**src/rtl/if_fetch_ctrl_pkg.sv**
```systemverilog
// if_fetch_ctrl_pkg
//   Shared definitions for the instruction-fetch sequencer:
//   reset PC default, cache-op code width and the fetch FSM encodings.
package if_fetch_ctrl_pkg;

   localparam logic [31:0] PC_RESET_DEFAULT = 32'h1c00_0000;
   localparam int          CACOP_CODE_W     = 5;

   // RUN   : normal fetch issue
   // DRAIN : fetch blocked, waiting for every in-flight response to return
   // ISSUE : cache-op presented to the ICache
   // WAIT  : cache-op accepted, waiting for completion
   typedef enum logic [1:0] {
      RUN   = 2'd0,
      DRAIN = 2'd1,
      ISSUE = 2'd2,
      WAIT  = 2'd3
   } fetch_state_e;

endpackage

```
**src/rtl/if_fetch_ctrl.sv**
```systemverilog
// if_fetch_ctrl
//   Instruction-fetch sequencer. Owns the fetch PC, issues aligned
//   FETCH_BYTES requests to the ICache, kills responses made stale by a
//   flush, drives the IF1/fetch-buffer push and serialises ICache cache-ops
//   against normal fetch.
//
// Ports
//   clk, rstn                 clock, asynchronous active-low reset
//   flush, flush_target       backend redirect pulse and its PC
//   stall, fetch_buf_full     issue gates from the backend / fetch buffer
//   ic_req_valid/ready/pc     fetch request handshake to the ICache
//   ic_resp_valid             ICache response (never back-pressured)
//   ic_resp_kill, fifo_push   response classification (stale / live)
//   cacop_req/code/addr       cache-op request from the backend (level)
//   ic_cacop_valid/ready      cache-op issue handshake to the ICache
//   ic_cacop_complete         cache-op finished pulse from the ICache
//   ic_cacop_code/addr        cache-op operands latched at issue
//   cacop_done                completion pulse to the backend
module if_fetch_ctrl
   import if_fetch_ctrl_pkg::*;
#(
   parameter logic [31:0] PC_RESET        = PC_RESET_DEFAULT,
   parameter int          MAX_OUTSTANDING = 2,
   parameter int          FETCH_BYTES     = 8
) (
   input  logic                    clk,
   input  logic                    rstn,
   input  logic                    flush,
   input  logic [31:0]             flush_target,
   input  logic                    stall,
   input  logic                    fetch_buf_full,
   output logic                    ic_req_valid,
   input  logic                    ic_req_ready,
   output logic [31:0]             ic_req_pc,
   input  logic                    ic_resp_valid,
   output logic                    ic_resp_kill,
   output logic                    fifo_push,
   input  logic                    cacop_req,
   input  logic [CACOP_CODE_W-1:0] cacop_code,
   input  logic [31:0]             cacop_addr,
   output logic                    ic_cacop_valid,
   input  logic                    ic_cacop_ready,
   input  logic                    ic_cacop_complete,
   output logic [CACOP_CODE_W-1:0] ic_cacop_code,
   output logic [31:0]             ic_cacop_addr,
   output logic                    cacop_done
);

   localparam int               CNT_W     = 3;
   localparam logic [CNT_W-1:0] MAX_OUT   = CNT_W'(MAX_OUTSTANDING);
   localparam logic [31:0]      FETCH_INC = 32'(FETCH_BYTES);

   fetch_state_e            state_reg, state_next;
   logic [31:0]             pc_reg, pc_next;
   logic [CNT_W-1:0]        outstanding_reg, outstanding_next;
   logic [CNT_W-1:0]        kill_cnt_reg, kill_cnt_next;
   logic [CACOP_CODE_W-1:0] cacop_code_reg;
   logic [31:0]             cacop_addr_reg;
   logic                    latch_cacop;
   logic                    req_hs;
   logic                    resp_stale;

   assign ic_req_pc     = pc_reg & ~(FETCH_INC - 32'd1);
   assign req_hs        = ic_req_valid & ic_req_ready;
   assign ic_cacop_code = cacop_code_reg;
   assign ic_cacop_addr = cacop_addr_reg;

   // A response is stale if it belongs to a pre-flush request, or if it
   // lands in the flush cycle itself.
   assign resp_stale   = ic_resp_valid & ((kill_cnt_reg != '0) | flush);
   assign ic_resp_kill = resp_stale;
   assign fifo_push    = ic_resp_valid & ~resp_stale;

   // ---------------- state register ----------------
   always_ff @(posedge clk or negedge rstn) begin
      if (!rstn) begin
         state_reg       <= RUN;
         pc_reg          <= PC_RESET;
         outstanding_reg <= '0;
         kill_cnt_reg    <= '0;
         cacop_code_reg  <= '0;
         cacop_addr_reg  <= '0;
      end else begin
         state_reg       <= state_next;
         pc_reg          <= pc_next;
         outstanding_reg <= outstanding_next;
         kill_cnt_reg    <= kill_cnt_next;
         if (latch_cacop) begin
            cacop_code_reg <= cacop_code;
            cacop_addr_reg <= cacop_addr;
         end
      end
   end

   // ---------------- PC and counters ----------------
   always_comb begin
      pc_next          = pc_reg;
      outstanding_next = outstanding_reg + CNT_W'(req_hs) - CNT_W'(ic_resp_valid);
      kill_cnt_next    = kill_cnt_reg;
      if (flush) begin
         pc_next = flush_target;
         // Every request still in flight becomes stale. Responses already
         // marked stale are a subset of outstanding, so the new count is
         // simply what remains outstanding after this cycle's response.
         kill_cnt_next = outstanding_reg - CNT_W'(ic_resp_valid);
      end else begin
         if (req_hs)
            pc_next = ic_req_pc + FETCH_INC;
         if (ic_resp_valid && (kill_cnt_reg != '0))
            kill_cnt_next = kill_cnt_reg - CNT_W'(1);
      end
   end

   // ---------------- next-state logic ----------------
   always_comb begin
      state_next  = state_reg;
      latch_cacop = 1'b0;
      case (state_reg)
         RUN:   if (cacop_req) state_next = DRAIN;
         DRAIN: if ((outstanding_reg == '0) && (kill_cnt_reg == '0)) begin
                   latch_cacop = 1'b1;
                   state_next  = ISSUE;
                end
         // A completion in the acceptance cycle skips WAIT entirely.
         ISSUE: if (ic_cacop_ready) state_next = ic_cacop_complete ? RUN : WAIT;
         WAIT:  if (ic_cacop_complete) state_next = RUN;
         default: state_next = RUN;
      endcase
   end

   // ---------------- outputs ----------------
   always_comb begin
      // rstn is folded in so no request is presented while held in reset.
      ic_req_valid = rstn & (state_reg == RUN) & ~cacop_req & ~flush & ~stall
                     & ~fetch_buf_full & (outstanding_reg < MAX_OUT);
      ic_cacop_valid = (state_reg == ISSUE);
      cacop_done     = ((state_reg == WAIT) & ic_cacop_complete)
                     | ((state_reg == ISSUE) & ic_cacop_ready & ic_cacop_complete);
   end

endmodule
```
**config.mk**
```make
export PLATFORM = asap7
export DESIGN_NAME = if_fetch_ctrl
export DESIGN_NICKNAME = d
export VERILOG_FILES = /design/src/rtl/if_fetch_ctrl_pkg.sv /design/src/rtl/if_fetch_ctrl.sv
export SDC_FILE = /design/constraint.sdc
export NUM_CORES = 1
export LEC_CHECK = 0
export BUFFER_PORTS_ARGS = -buffer_cell BUFx2_ASAP7_75t_R
export CAP_MARGIN = 20
export CORE_MARGIN = 1.2
export CORE_UTILIZATION = 56
export CORNER = TC
export CTS_BUF_LIST = BUFx8_ASAP7_75t_R BUFx16f_ASAP7_75t_R
export CTS_CLUSTER_SIZE = 10
export DETAILED_ROUTE_END_ITERATION = 10
export MAX_ROUTING_LAYER = M5
export PLACE_DENSITY_LB_ADDON = 0.1
export SLEW_MARGIN = 20
export SYNTH_ARGS = -nofsm -noshare
export SYNTH_HDL_FRONTEND = slang
export SYNTH_SLANG_ARGS = --single-unit
```
**constraint.sdc**
```tcl
# times in ps, capacitances in fF
create_clock -name clk -period 630 [get_ports clk]
set_clock_uncertainty 5 [all_clocks]
set_input_delay 63 -clock clk [delete_from_list [all_inputs] [get_ports clk]]
set_output_delay 63 -clock clk [all_outputs]
set_load 2 [all_outputs]
```
## Word level (Yosys, flattened, before mapping)

Cells that the tools add are included.
W data, S select, Z words.

| word-level totals | value |
|---|---|
| word-level logic and storage cells | 59 |
| bits of input ports | 79 |
| register bits | 77 |
| output and inout bits | 74 |

| cells by class | value |
|---|---|
| $lt $le $gt $ge | 1 |
| add/sub/neg operators | 5 |
| reductions and logical operators | 9 |
| equal/unequal tests | 7 |
| mux-type cells | 12 |
| bitwise operators | 19 |

Operators by type and width:

| cell | count |
|---|---|
| $mux W32 | 2 |
| $add A32 B4 Y32 const B | 1 |
| $and A1 B1 Y1 | 12 |
| $mux W2 | 5 |
| $pmux W2 S4 | 1 |
| $logic_not A3 Y1 | 2 |
| $mux W3 | 2 |
| $ne A2 B2 Y1 const B | 3 |
| $sub A3 B1 Y3 | 2 |
| $not A1 Y1 | 5 |
| $eq A2 B2 Y1 const B | 2 |
| $reduce_and A4 Y1 | 1 |
| $reduce_bool A2 Y1 | 2 |
| $add A3 B1 Y3 | 1 |
| $lt A3 B2 Y1 const B | 1 |
| $reduce_bool A3 Y1 | 1 |
| $sub A3 B1 Y3 const B | 1 |
| $eq A2 B1 Y1 const B | 1 |
| $logic_and A1 B1 Y1 | 2 |
| $logic_not A2 Y1 | 1 |
| $mux W1 | 2 |
| $ne A2 B1 Y1 const B | 1 |
| $or A1 B1 Y1 | 2 |

## Logic depth before layout (Yosys ltp)

Gate-level depths: netlist (run 1).

| logic depth | value |
|---|---|
| depth after elaboration | 10 |
| depth in mapped cells | 10 |

## Worst setup path before layout (run 1)

OpenSTA, ideal clock, no wires.

| timing | value |
|---|---|
| path type | input -> register |
| from | input port flush |
| to | register outstanding_reg[2] |
| library setup time | 18.9 ps |
| slack | 264.0 ps |
| required time | 606.1 ps |
| path buffers | 2 |
| arrival | 342.1 ps |
| stages on the path | 10 |
| path through | BUFx2 INVx1 AND5x1 NAND2x1 BUFx2 NAND2x1 AOI21x1 FAx1 XNOR2x2 XNOR2x2 |

| between the ends | value |
|---|---|
| word-level cells in the longest chain between the ends | 8 |

Ends and longest elaborated chain:

| what | line | RTL |
|---|---|---|
| start: declaration | if_fetch_ctrl.sv:28 | `input logic flush,` |
| $not A1 Y1 | if_fetch_ctrl.sv:134 | `ic_req_valid = rstn & (state_reg == RUN) & ~cacop_req & ~flush & ~stall` |
| $and A1 B1 Y1 (2 in series) | if_fetch_ctrl.sv:134 |  |
| $and A1 B1 Y1 (2 in series) | if_fetch_ctrl.sv:135 | `& ~fetch_buf_full & (outstanding_reg < MAX_OUT);` |
| $and A1 B1 Y1 | if_fetch_ctrl.sv:64 | `assign req_hs = ic_req_valid & ic_req_ready;` |
| $add A3 B1 Y3 | if_fetch_ctrl.sv:98 | `outstanding_next = outstanding_reg + CNT_W'(req_hs) - CNT_W'(ic_resp_valid);` |
| $sub A3 B1 Y3 | if_fetch_ctrl.sv:98 |  |
| named net outstanding_next[2] | if_fetch_ctrl.sv:55 | `logic [CNT_W-1:0] outstanding_reg, outstanding_next;` |
| end signal: assignment | if_fetch_ctrl.sv:86 | `outstanding_reg <= outstanding_next;` |
| end: declaration | if_fetch_ctrl.sv:55 |  |

The timed path passes the listed nets, and every way through them passes these cells.
A chain may end at the register's enable or synchronous reset.

## Worst setup path after layout (run 1)

| timing | value |
|---|---|
| from | register pc_reg[3] |
| to | register pc_reg[31] |

| between the ends | value |
|---|---|
| word-level cells in the longest chain between the ends | 3 |

Ends and longest elaborated chain:

| what | line | RTL |
|---|---|---|
| start: declaration | if_fetch_ctrl.sv:54 | `logic [31:0] pc_reg, pc_next;` |
| start signal: assignment | if_fetch_ctrl.sv:85 | `pc_reg <= pc_next;` |
| $add A32 B4 Y32 | if_fetch_ctrl.sv:108 | `pc_next = ic_req_pc + FETCH_INC;` |
| $mux W32 | if_fetch_ctrl.sv:107 | `if (req_hs)` |
| $mux W32 | if_fetch_ctrl.sv:100 | `if (flush) begin` |

Every way passes these cells. The select of a mux whose other input is x is not followed.

==> flow_summary.yaml, run 1 <==
sta:
  hold_viol: 0
  fmax_mhz: 2520
  worst_slack_ps: 233
  worst_slew_pin_slew_ps: 130
  finalSetupTns_ps: 0
  setup_viol: 0
  slew_viol_final: 0
  period_needed_ps: 397
  rsz0062_at_grt: "no"
  timing.final.crit_share_pct: 63.0
  holdWs_ps: 23.5
  relSlewSlack_pct: 59.4
run_status:
  status: "completed"
flow_run:
  maxCapViolCount: 0
synth:
  dominantRegCellSynth: "DFFASRHQNx1"
  avgSynthCellArea_um2: 0.135
  ys_warn_count: 1
  synth_seq_area_share_pct: 49.0
  yosysUniqueCellTypes: 33
  synthCells: 423
  syn_area_um2: 57.2
  synthArstFlopShare_pct: 100
  ys_ff_latch: 74
finish:
  area_growth_pct: 29.8
  layout_commonest_cell: "BUFx2"
  drive_gt1_share_pct: 37.9
  nets: 716
  layout_common_cells: "BUFx2 (146), INVx1 (84), AO21x1 (75)"
  regArea_um2: 28.1
  fillCellCount: 510
  multi_input_area_um2: 23.6
  largest_reg_flops: 32
  num_antenna_cells: 0
clocking:
  insertion_delay_ps: 54
  clk_root_buffer_cell: "BUFx8"
  cts.sinks: 74
  clk_path_buf_depth: 2
  cts_tree: "built"
  clk_pin_slew_ps: 17
  cts_buffers: 9
  postCtsSetupBuffers: 0
  cts_resized: 0
  htreeDepth: 3
  cts-hold-fix-buffers: 0
floorplanning:
  coreArea_um2: 97.6
  start_util_pct: 58.6
  chipHeight_um: 12.5
  io_pins: 153
  die_w_um: 12.5
  die_area_um2: 156
  rows: 36
grt:
  grt-ovfl-total: 0
  grt_pass1_vias: 4484
  grt_max_degree: 75
  grt_pass1_wl_um: 2130
  gr-usage-all-layers_pct: 13.9
pwr:
  vdd_ir_drop_max_mv: 3.01
  powerDensity_nw_per_um2: 6900
  leakage_uw: 0.0524
drt:
  vias: 4717
  routedWlPerCell_um: 1.90
  route.detailed.drc: 0
  drt_iter0_drc: 146
  first_pass_iters: 4
  viasPerCell: 6.62
  drt_wl_total_um: 1350
  ant_nets: 0
placed_design:
  place_ws_ps: 211
  routabilityCongestion: 0.584
  numPortBuffers: 146
  dp_hpwl_um: 1030
worst_hold_path:
  hold_path_class: "in -> reg"
worst_setup_path:
  startpoint_type: "register"
  cp_max_fo: 9
  path_class: "reg -> reg"
  worstPathRequired_ps: 672
  end_kind: "register"
  arrival_ps: 439
power by group:
| group | total [uW] | switching [uW] | internal [uW] |
|---|---|---|---|
| Combinational | 192 | 95.8 | 96.3 |
| Sequential | 208 | 25.2 | 183 |
| Clock | 112 | 53.9 | 58.1 |
| Total | 512 | 175 | 338 |
critical path, stage by stage (launching register included):
cell and delay, ps:
DFFASRHQNx1 78, OR5x1 68, OR5x1 82, OR3x2 57, OR3x1 36, OA211x2 33, OR3x1 30
final cells by class:
cell class,instances,share of cell area [%]
clock inverter,6,0.667
tie,77,4.53
inverter,84,4.95
clock buffer,10,2.36
multi-input combinational,239,31.8
tap,72,2.83
timing repair buffer,151,15.2
sequential,74,37.8
logic make-up (layout without fill, tap and decap cells):
family                     Yosys count  after routing  share of synthesized area, %
DFF                                 74             74                          49.0
adders and majority gates            1              1                         0.357
AOI/OAI and AO/OA                  116            116                          20.4
and+or+nand+nor                    114            114                          18.3
other                                2             77                         0.153
buffers and inverters              108            251                          9.61
xor gates and xnor gates             8              8                          2.24
routing by layer:
metal | wire (um) | track usage [%]
M7 | 0 | -
M6 | 0 | -
M5 | 105 | 4.87
M2 | 463 | 24.6
M4 | 161 | 2.90
M3 | 621 | 20.3
synthesized netlist by cell type (8+ instances only):
library cell,count,area share [%]
AND2x2,44,6.7
AND4x1,10,1.8
AND3x1,11,1.7
INVx1,84,6.4
NAND2x1,8,1.2
BUFx2,23,2.9
AO32x1,14,2.9
OR3x1,11,1.7
AO21x1,75,11
OR2x2,11,1.7
DFFASRHQNx1,74,49
OA211x2,9,1.8
stage by stage:
step                instance area, um2  instances  power, uW  utilization, %
finish                            74.3        713        512            76.1
global route                      74.3        713        531            76.1
CTS                               74.3        713        515            76.1
detailed placement                72.0        697        404            73.8
global placement                  71.7        695        399            73.5
floorplan                         60.5        498        336               -
final timing paths:
path,start,to,slack [ps],depth (start not counted)
setup / recovery,pc_reg[3]$_DFFE_PN0P_,pc_reg[31]$_DFFE_PN0P_,233,6
hold / removal,flush_target[10],pc_reg[10]$_DFFE_PN0P_,23,2
setup reg to reg,pc_reg[3]$_DFFE_PN0P_,pc_reg[31]$_DFFE_PN0P_,233,6
hold reg to reg,ic_cacop_addr[30]$_DFFE_PN0P_,ic_cacop_addr[30]$_DFFE_PN0P_,64,2
max in group asynchronous,rstn,pc_reg[28]$_DFFE_PN1P_,522,2
min in group asynchronous,rstn,pc_reg[31]$_DFFE_PN0P_,38,2
Power figures use the tool's default switching activity.
==> inputs of run 2 (changes only) <==
Settings changed: ABC_AREA set to 1, CORE_UTILIZATION 56 to 48.
Clock period 630 ps to 340 ps, I/O delays scaled along.
==> flow_summary.yaml, run 2 <==
run_status:
  status: "completed"
clocking:
  cts-hold-fix-buffers: 46
  cts_tree: "built"
  htreeDepth: 3
  insertion_delay_ps: 54
  clk_path_buf_depth: 2
  cts.sinks: 74
  postCtsSetupBuffers: 0
  clk_root_buffer_cell: "BUFx8"
  clk_pin_slew_ps: 17
  cts_resized: 0
  cts_buffers: 9
synth:
  ys_ff_latch: 74
  synth_top_area_share_pct: 42.7
  ys_warn_count: 1
  syn_area_um2: 65.7
  dominantRegCellSynth: "DFFASRHQNx1"
  synth_seq_area_share_pct: 42.7
  synth_area_leaders: "DFFASRHQNx1 (43%), NAND2x1 (9.6%), OA21x2 (7.8%), OAI21x1 (6.4%), INVx1 (5.9%)"
  avgSynthCellArea_um2: 0.133
  synthCells: 494
  yosysUniqueCellTypes: 33
  synthArstFlopShare_pct: 100
  synth_top_area_cell: "DFFASRHQNx1"
  synthTopCellsByCount: "INVx1 (88), DFFASRHQNx1 (74), NAND2x1 (72)"
  synth.most_common_cell: "INVx1"
placed_design:
  place_ws_ps: 25.7
  dp_hpwl_um: 1100
  routabilityCongestion: 0.605
  numPortBuffers: 146
worst_setup_path:
  cp_max_fo: 23
  arrival_ps: 350
  path_class: "reg -> reg"
  reg2reg_depth: 8
  r2r_start: "kill_cnt_reg[0]$_DFFE_PN0P_"
  end_kind: "register"
  reg2reg_slack_ps: 22
  worstPathRequired_ps: 372
  startpoint_type: "register"
  r2r_end: "ic_cacop_addr[24]$_DFFE_PN0P_"
grt:
  grt_max_degree: 65
  grt_pass1_vias: 5081
  grt-ovfl-total: 0
  gr-usage-all-layers_pct: 11.9
  top_usage_layer: "M2"
  grtUsagem4_pct: 3.87
  use_m3_pct: 18.3
  m2_usage_pct: 18.8
  grt_pass1_wl_um: 2330
finish:
  fillCellCount: 679
  largest_reg_flops: 32
  num_antenna_cells: 0
  area_growth_pct: 32.3
  regArea_um2: 28.1
  nets: 845
  layout_commonest_cell: "BUFx2"
  multi_input_area_um2: 31.3
  layout_common_cells: "BUFx2 (192), INVx1 (88), DFFASRHQNx1 (74), TIEHIx1 (74), NAND2x1 (72)"
  drive_gt1_share_pct: 40.8
  final_core_util_pct: 66.0
drt:
  route.detailed.drc: 0
  vias: 5124
  first_pass_iters: 4
  routedWlPerCell_um: 1.69
  drt_iter0_drc: 144
  ant_nets: 0
  viasPerCell: 6.00
  drt_wl_total_um: 1440
floorplanning:
  start_util_pct: 49.9
  coreArea_um2: 132
  rows: 42
  die_w_um: 14.1
  die_area_um2: 199
  chipHeight_um: 14.1
  io_pins: 153
sta:
  setup_viol: 0
  slew_viol_final: 0
  relSlewSlack_pct: 29.3
  hold_viol: 0
  period_needed_ps: 318
  rsz0062_at_grt: "no"
  finalSetupTns_ps: 0
  worst_slack_ps: 22.4
  worst_slew_pin_slew_ps: 226
  timing.final.crit_share_pct: 93.4
  fmax_mhz: 3150
flow_run:
  maxCapViolCount: 0
pwr:
  leakage_uw: 0.0585
  vdd_ir_drop_max_mv: 4.84
  p_total_uw: 1140
  powerDensity_nw_per_um2: 13100
worst_hold_path:
  worst_hold_startpoint: "flush_target[18]"
  worstHoldPathCells: 3
  hold_path_class: "in -> reg"
  hold_end: "pc_reg[18]$_DFFE_PN0P_"
-- run 2: cell families after synthesis --
| family | after synthesis | share of synthesized area (%) |
|---|---|---|
| XOR/XNOR | 12 | 2.95 |
| other | 2 | 0.133 |
| AO/OA/AOI/OAI | 130 | 21.7 |
| adder cells (fa/ha/maj) | 1 | 0.311 |
| AND/OR/NAND/NOR | 160 | 22.6 |
| buffers and inverters | 115 | 9.53 |
| flip-flops | 74 | 42.7 |
-- run 2: area by class of cell --
cell class | instances | area share [%]
clock buffers | 10 | 2.01
well taps | 84 | 2.82
tie cells | 77 | 3.88
inverters | 94 | 4.85
multi-input cells | 303 | 36.0
clock inverters | 6 | 0.571
flip-flops and latches | 74 | 32.3
repair buffers | 206 | 17.6
-- run 2: power by group --
part           internal, uW  total, uW  leakage, uW  switching [uW]
clock network           108        209      0.00295             101
registers               357        429       0.0124            72.1
logic                   261        498       0.0431             237
total                   726       1140       0.0585             410
-- run 2: worst max-delay path: stages, from the launching register on --
cell,delay (ps)
DFFASRHQNx1,72
NAND2x1,21
NOR2x1,21
INVx1,15
OR4x1,40
OR2x2,32
BUFx3,41
NAND2x1,22
OA21x2,25
-- run 2: through the flow --
stage / cell area [um2] / hold WS [ps] / cells
after floorplan: 68.9 / 2.33 / 569
after global placement: 81.3 / 52.9 / 792
after detailed placement: 81.3 / 53.5 / 792
after CTS: 86.9 / 1.59 / 854
after global routing: 86.9 / 1.50 / 854
final: 86.9 / 4.26 / 854
-- run 2: worst max-delay path by stage --
stage	endpoint	slack, ps	start	cells after the start
2_1_floorplan	outstanding_reg[1]$_DFF_PN0_	35	state_reg[0]$_DFFE_PN0P_	9
3_3_place_gp	pc_reg[10]$_DFFE_PN0P_	29	state_reg[1]$_DFFE_PN0P_	7
3_5_place_dp	pc_reg[10]$_DFFE_PN0P_	26	state_reg[0]$_DFFE_PN0P_	7
4_1_cts	pc_reg[15]$_DFFE_PN0P_	24	state_reg[0]$_DFFE_PN0P_	8
5_1_grt	pc_reg[16]$_DFFE_PN0P_	11	state_reg[0]$_DFFE_PN0P_	8
6_report	ic_cacop_addr[24]$_DFFE_PN0P_	22	kill_cnt_reg[0]$_DFFE_PN0P_	8
-- run 2: routing by layer --
layer	wire [um]	part of all wire [%]
M6	0	0
M7	0	0
M3	701	49
M4	157	11
M5	74	5.1
M2	509	35
==> inputs of run 3 (changes only) <==
Settings changed: CELL_PAD_IN_SITES_DETAIL_PLACEMENT set to 1, CELL_PAD_IN_SITES_GLOBAL_PLACEMENT set to 1, CORE_UTILIZATION 48 to 37.
==> flow_summary.yaml, run 3 (synthesized netlist as in run 2, its figures left out) <==
run_status:
  status: "completed"
clocking:
  htreeDepth: 3
  clk_pin_slew_ps: 16
  clk_root_buffer_cell: "BUFx8"
  cts.sinks: 74
  cts_buffers: 9
  clk_path_buf_depth: 2
  cts_tree: "built"
  insertion_delay_ps: 53
grt:
  gr-usage-all-layers_pct: 10.5
  grt-ovfl-total: 0
  grt_pass1_vias: 5306
  grt_pass1_wl_um: 2580
  grt_max_degree: 71
worst_setup_path:
  crit_buf_inv: 2
  end_kind: "register"
  worstPathRequired_ps: 371
  arrival_ps: 346
  crit_path_frequent_cell: "NAND2x1"
  startpoint_type: "register"
  path_class: "reg -> reg"
  critPathTopFamily: "simple AND/OR/NAND/NOR gates"
  critPathSlowestCell: "DFFASRHQNx1"
  cp_max_fo: 35
  path_cells: "NAND2x1 > NOR2x1 > INVx1 > OR4x1 > OR2x2 > BUFx6f > NAND2x1 > OA21x2"
  max_stage_delay_ps: 72
floorplanning:
  coreArea_um2: 171
  start_util_pct: 38.3
  chipHeight_um: 15.7
  die_area_um2: 247
  io_pins: 153
  rows: 48
  die_w_um: 15.7
drt:
  vias: 5113
  viasPerCell: 5.90
  ant_nets: 0
  routedWlPerCell_um: 1.84
  drt_iter0_drc: 97
  drt_wl_total_um: 1590
  first_pass_iters: 3
  route.detailed.drc: 0
pwr:
  swShare_pct: 36.3
  vdd_ir_drop_max_mv: 3.05
  powerDensity_nw_per_um2: 12900
  leakage_uw: 0.0587
  power_switching_uw: 408
  power_frac_seq_pct: 38.1
  power_frac_comb_pct: 44.7
  clkPwrFrac_pct: 17.3
  internal-power_uw: 716
placed_design:
  routabilityCongestion: 0.585
  dp_hpwl_um: 1200
  numPortBuffers: 146
sta:
  fmax_mhz: 3180
  hold_viol: 0
  worst_slew_pin_slew_ps: 227
  rsz0062_at_grt: "no"
  slew_viol_final: 0
  period_needed_ps: 315
  finalSetupTns_ps: 0
  timing.final.crit_share_pct: 92.6
  relSlewSlack_pct: 28.9
  setup_viol: 0
worst_hold_path:
  hold_path_class: "in -> reg"
finish:
  largest_reg_flops: 32
  final_core_util_pct: 50.9
  drive_gt1_share_pct: 40.7
  nets: 847
  num_antenna_cells: 0
  fillCellCount: 1300
  layout_commonest_cell: "BUFx2"
  layout_common_cells: "BUFx2 (193), INVx1 (89), DFFASRHQNx1 (74), TIEHIx1 (74), NAND2x1 (72)"
  area_growth_pct: 32.9
flow_run:
  maxCapViolCount: 0
[run 3: cell types whose count changed in the layout (fill, tap and decap cells not counted), sizes merged]
| cell | before | now |
|---|---|---|
| BUF | 216 | 217 |
[run 3: timing repair]
action | CTS | global route
setup buffers | 0 | 0
hold buffers | 47 | 0
resized for setup | 0 | 0
hold endpoints to repair | 49 | 0
[run 3: layer usage]
metal / GRT usage [%] / wire length, um
M7: - / 0
M6: - / 0
M5: 3.34 / 87
M4: 3.67 / 167
M3: 15.9 / 748
M2: 16.8 / 589
[run 3: area by class of cell]
| cell class | instances | area (um2) | area share, % |
|---|---|---|---|
| clock buffers | 9 | 1.57 | 1.80 |
| flip-flops and latches | 74 | 28.1 | 32.2 |
| repair buffers | 208 | 15.6 | 17.8 |
| well taps | 96 | 2.80 | 3.21 |
| multi-input cells | 303 | 31.3 | 35.8 |
| inverters | 94 | 4.21 | 4.83 |
| clock inverters | 6 | 0.423 | 0.485 |
| tie cells | 77 | 3.37 | 3.86 |
[run 3: final timing paths]
check	startpoint	endpoint	slack, ps	cells after the start
min in group asynchronous	rstn	state_reg[1]$_DFFE_PN0P_	11	3
min reg2reg	kill_cnt_reg[1]$_DFFE_PN0P_	kill_cnt_reg[1]$_DFFE_PN0P_	54	1
max	kill_cnt_reg[0]$_DFFE_PN0P_	ic_cacop_addr[9]$_DFFE_PN0P_	25	8
max in group asynchronous	rstn	pc_reg[27]$_DFFE_PN1P_	174	3
min	flush_target[18]	pc_reg[18]$_DFFE_PN0P_	5	3
max reg2reg	kill_cnt_reg[0]$_DFFE_PN0P_	ic_cacop_addr[9]$_DFFE_PN0P_	25	8
[run 3: stage by stage]
stage               std cells  cell area [um2]  hold WS, ps  power (uW)  setup slack [ps]
detailed placement        805             81.8         30.6         928              27.0
floorplan                 569             68.9         2.33         772              34.6
CTS                       867             87.2         2.86        1130              24.4
global route              867             87.2         2.10        1180              10.6
global placement          805             81.8         30.2         920              27.9
finish                    867             87.2         5.22        1120              25.1
[run 3: tightest hold or removal path: cells and delay by family]
family / cells / cell delay, ps
AND/OR/NAND/NOR: 1 / 12
AO/OA/AOI/OAI: 1 / 14
buffers and inverters: 1 / 17
[run 3: power groups by stage]
stage	combinational (uW)	sequential (uW)	clock [uW]
after floorplan	344	428	0
after global placement	490	431	0
after detailed placement	496	432	0
after CTS	507	428	198
after global routing	532	435	209
final	502	428	194
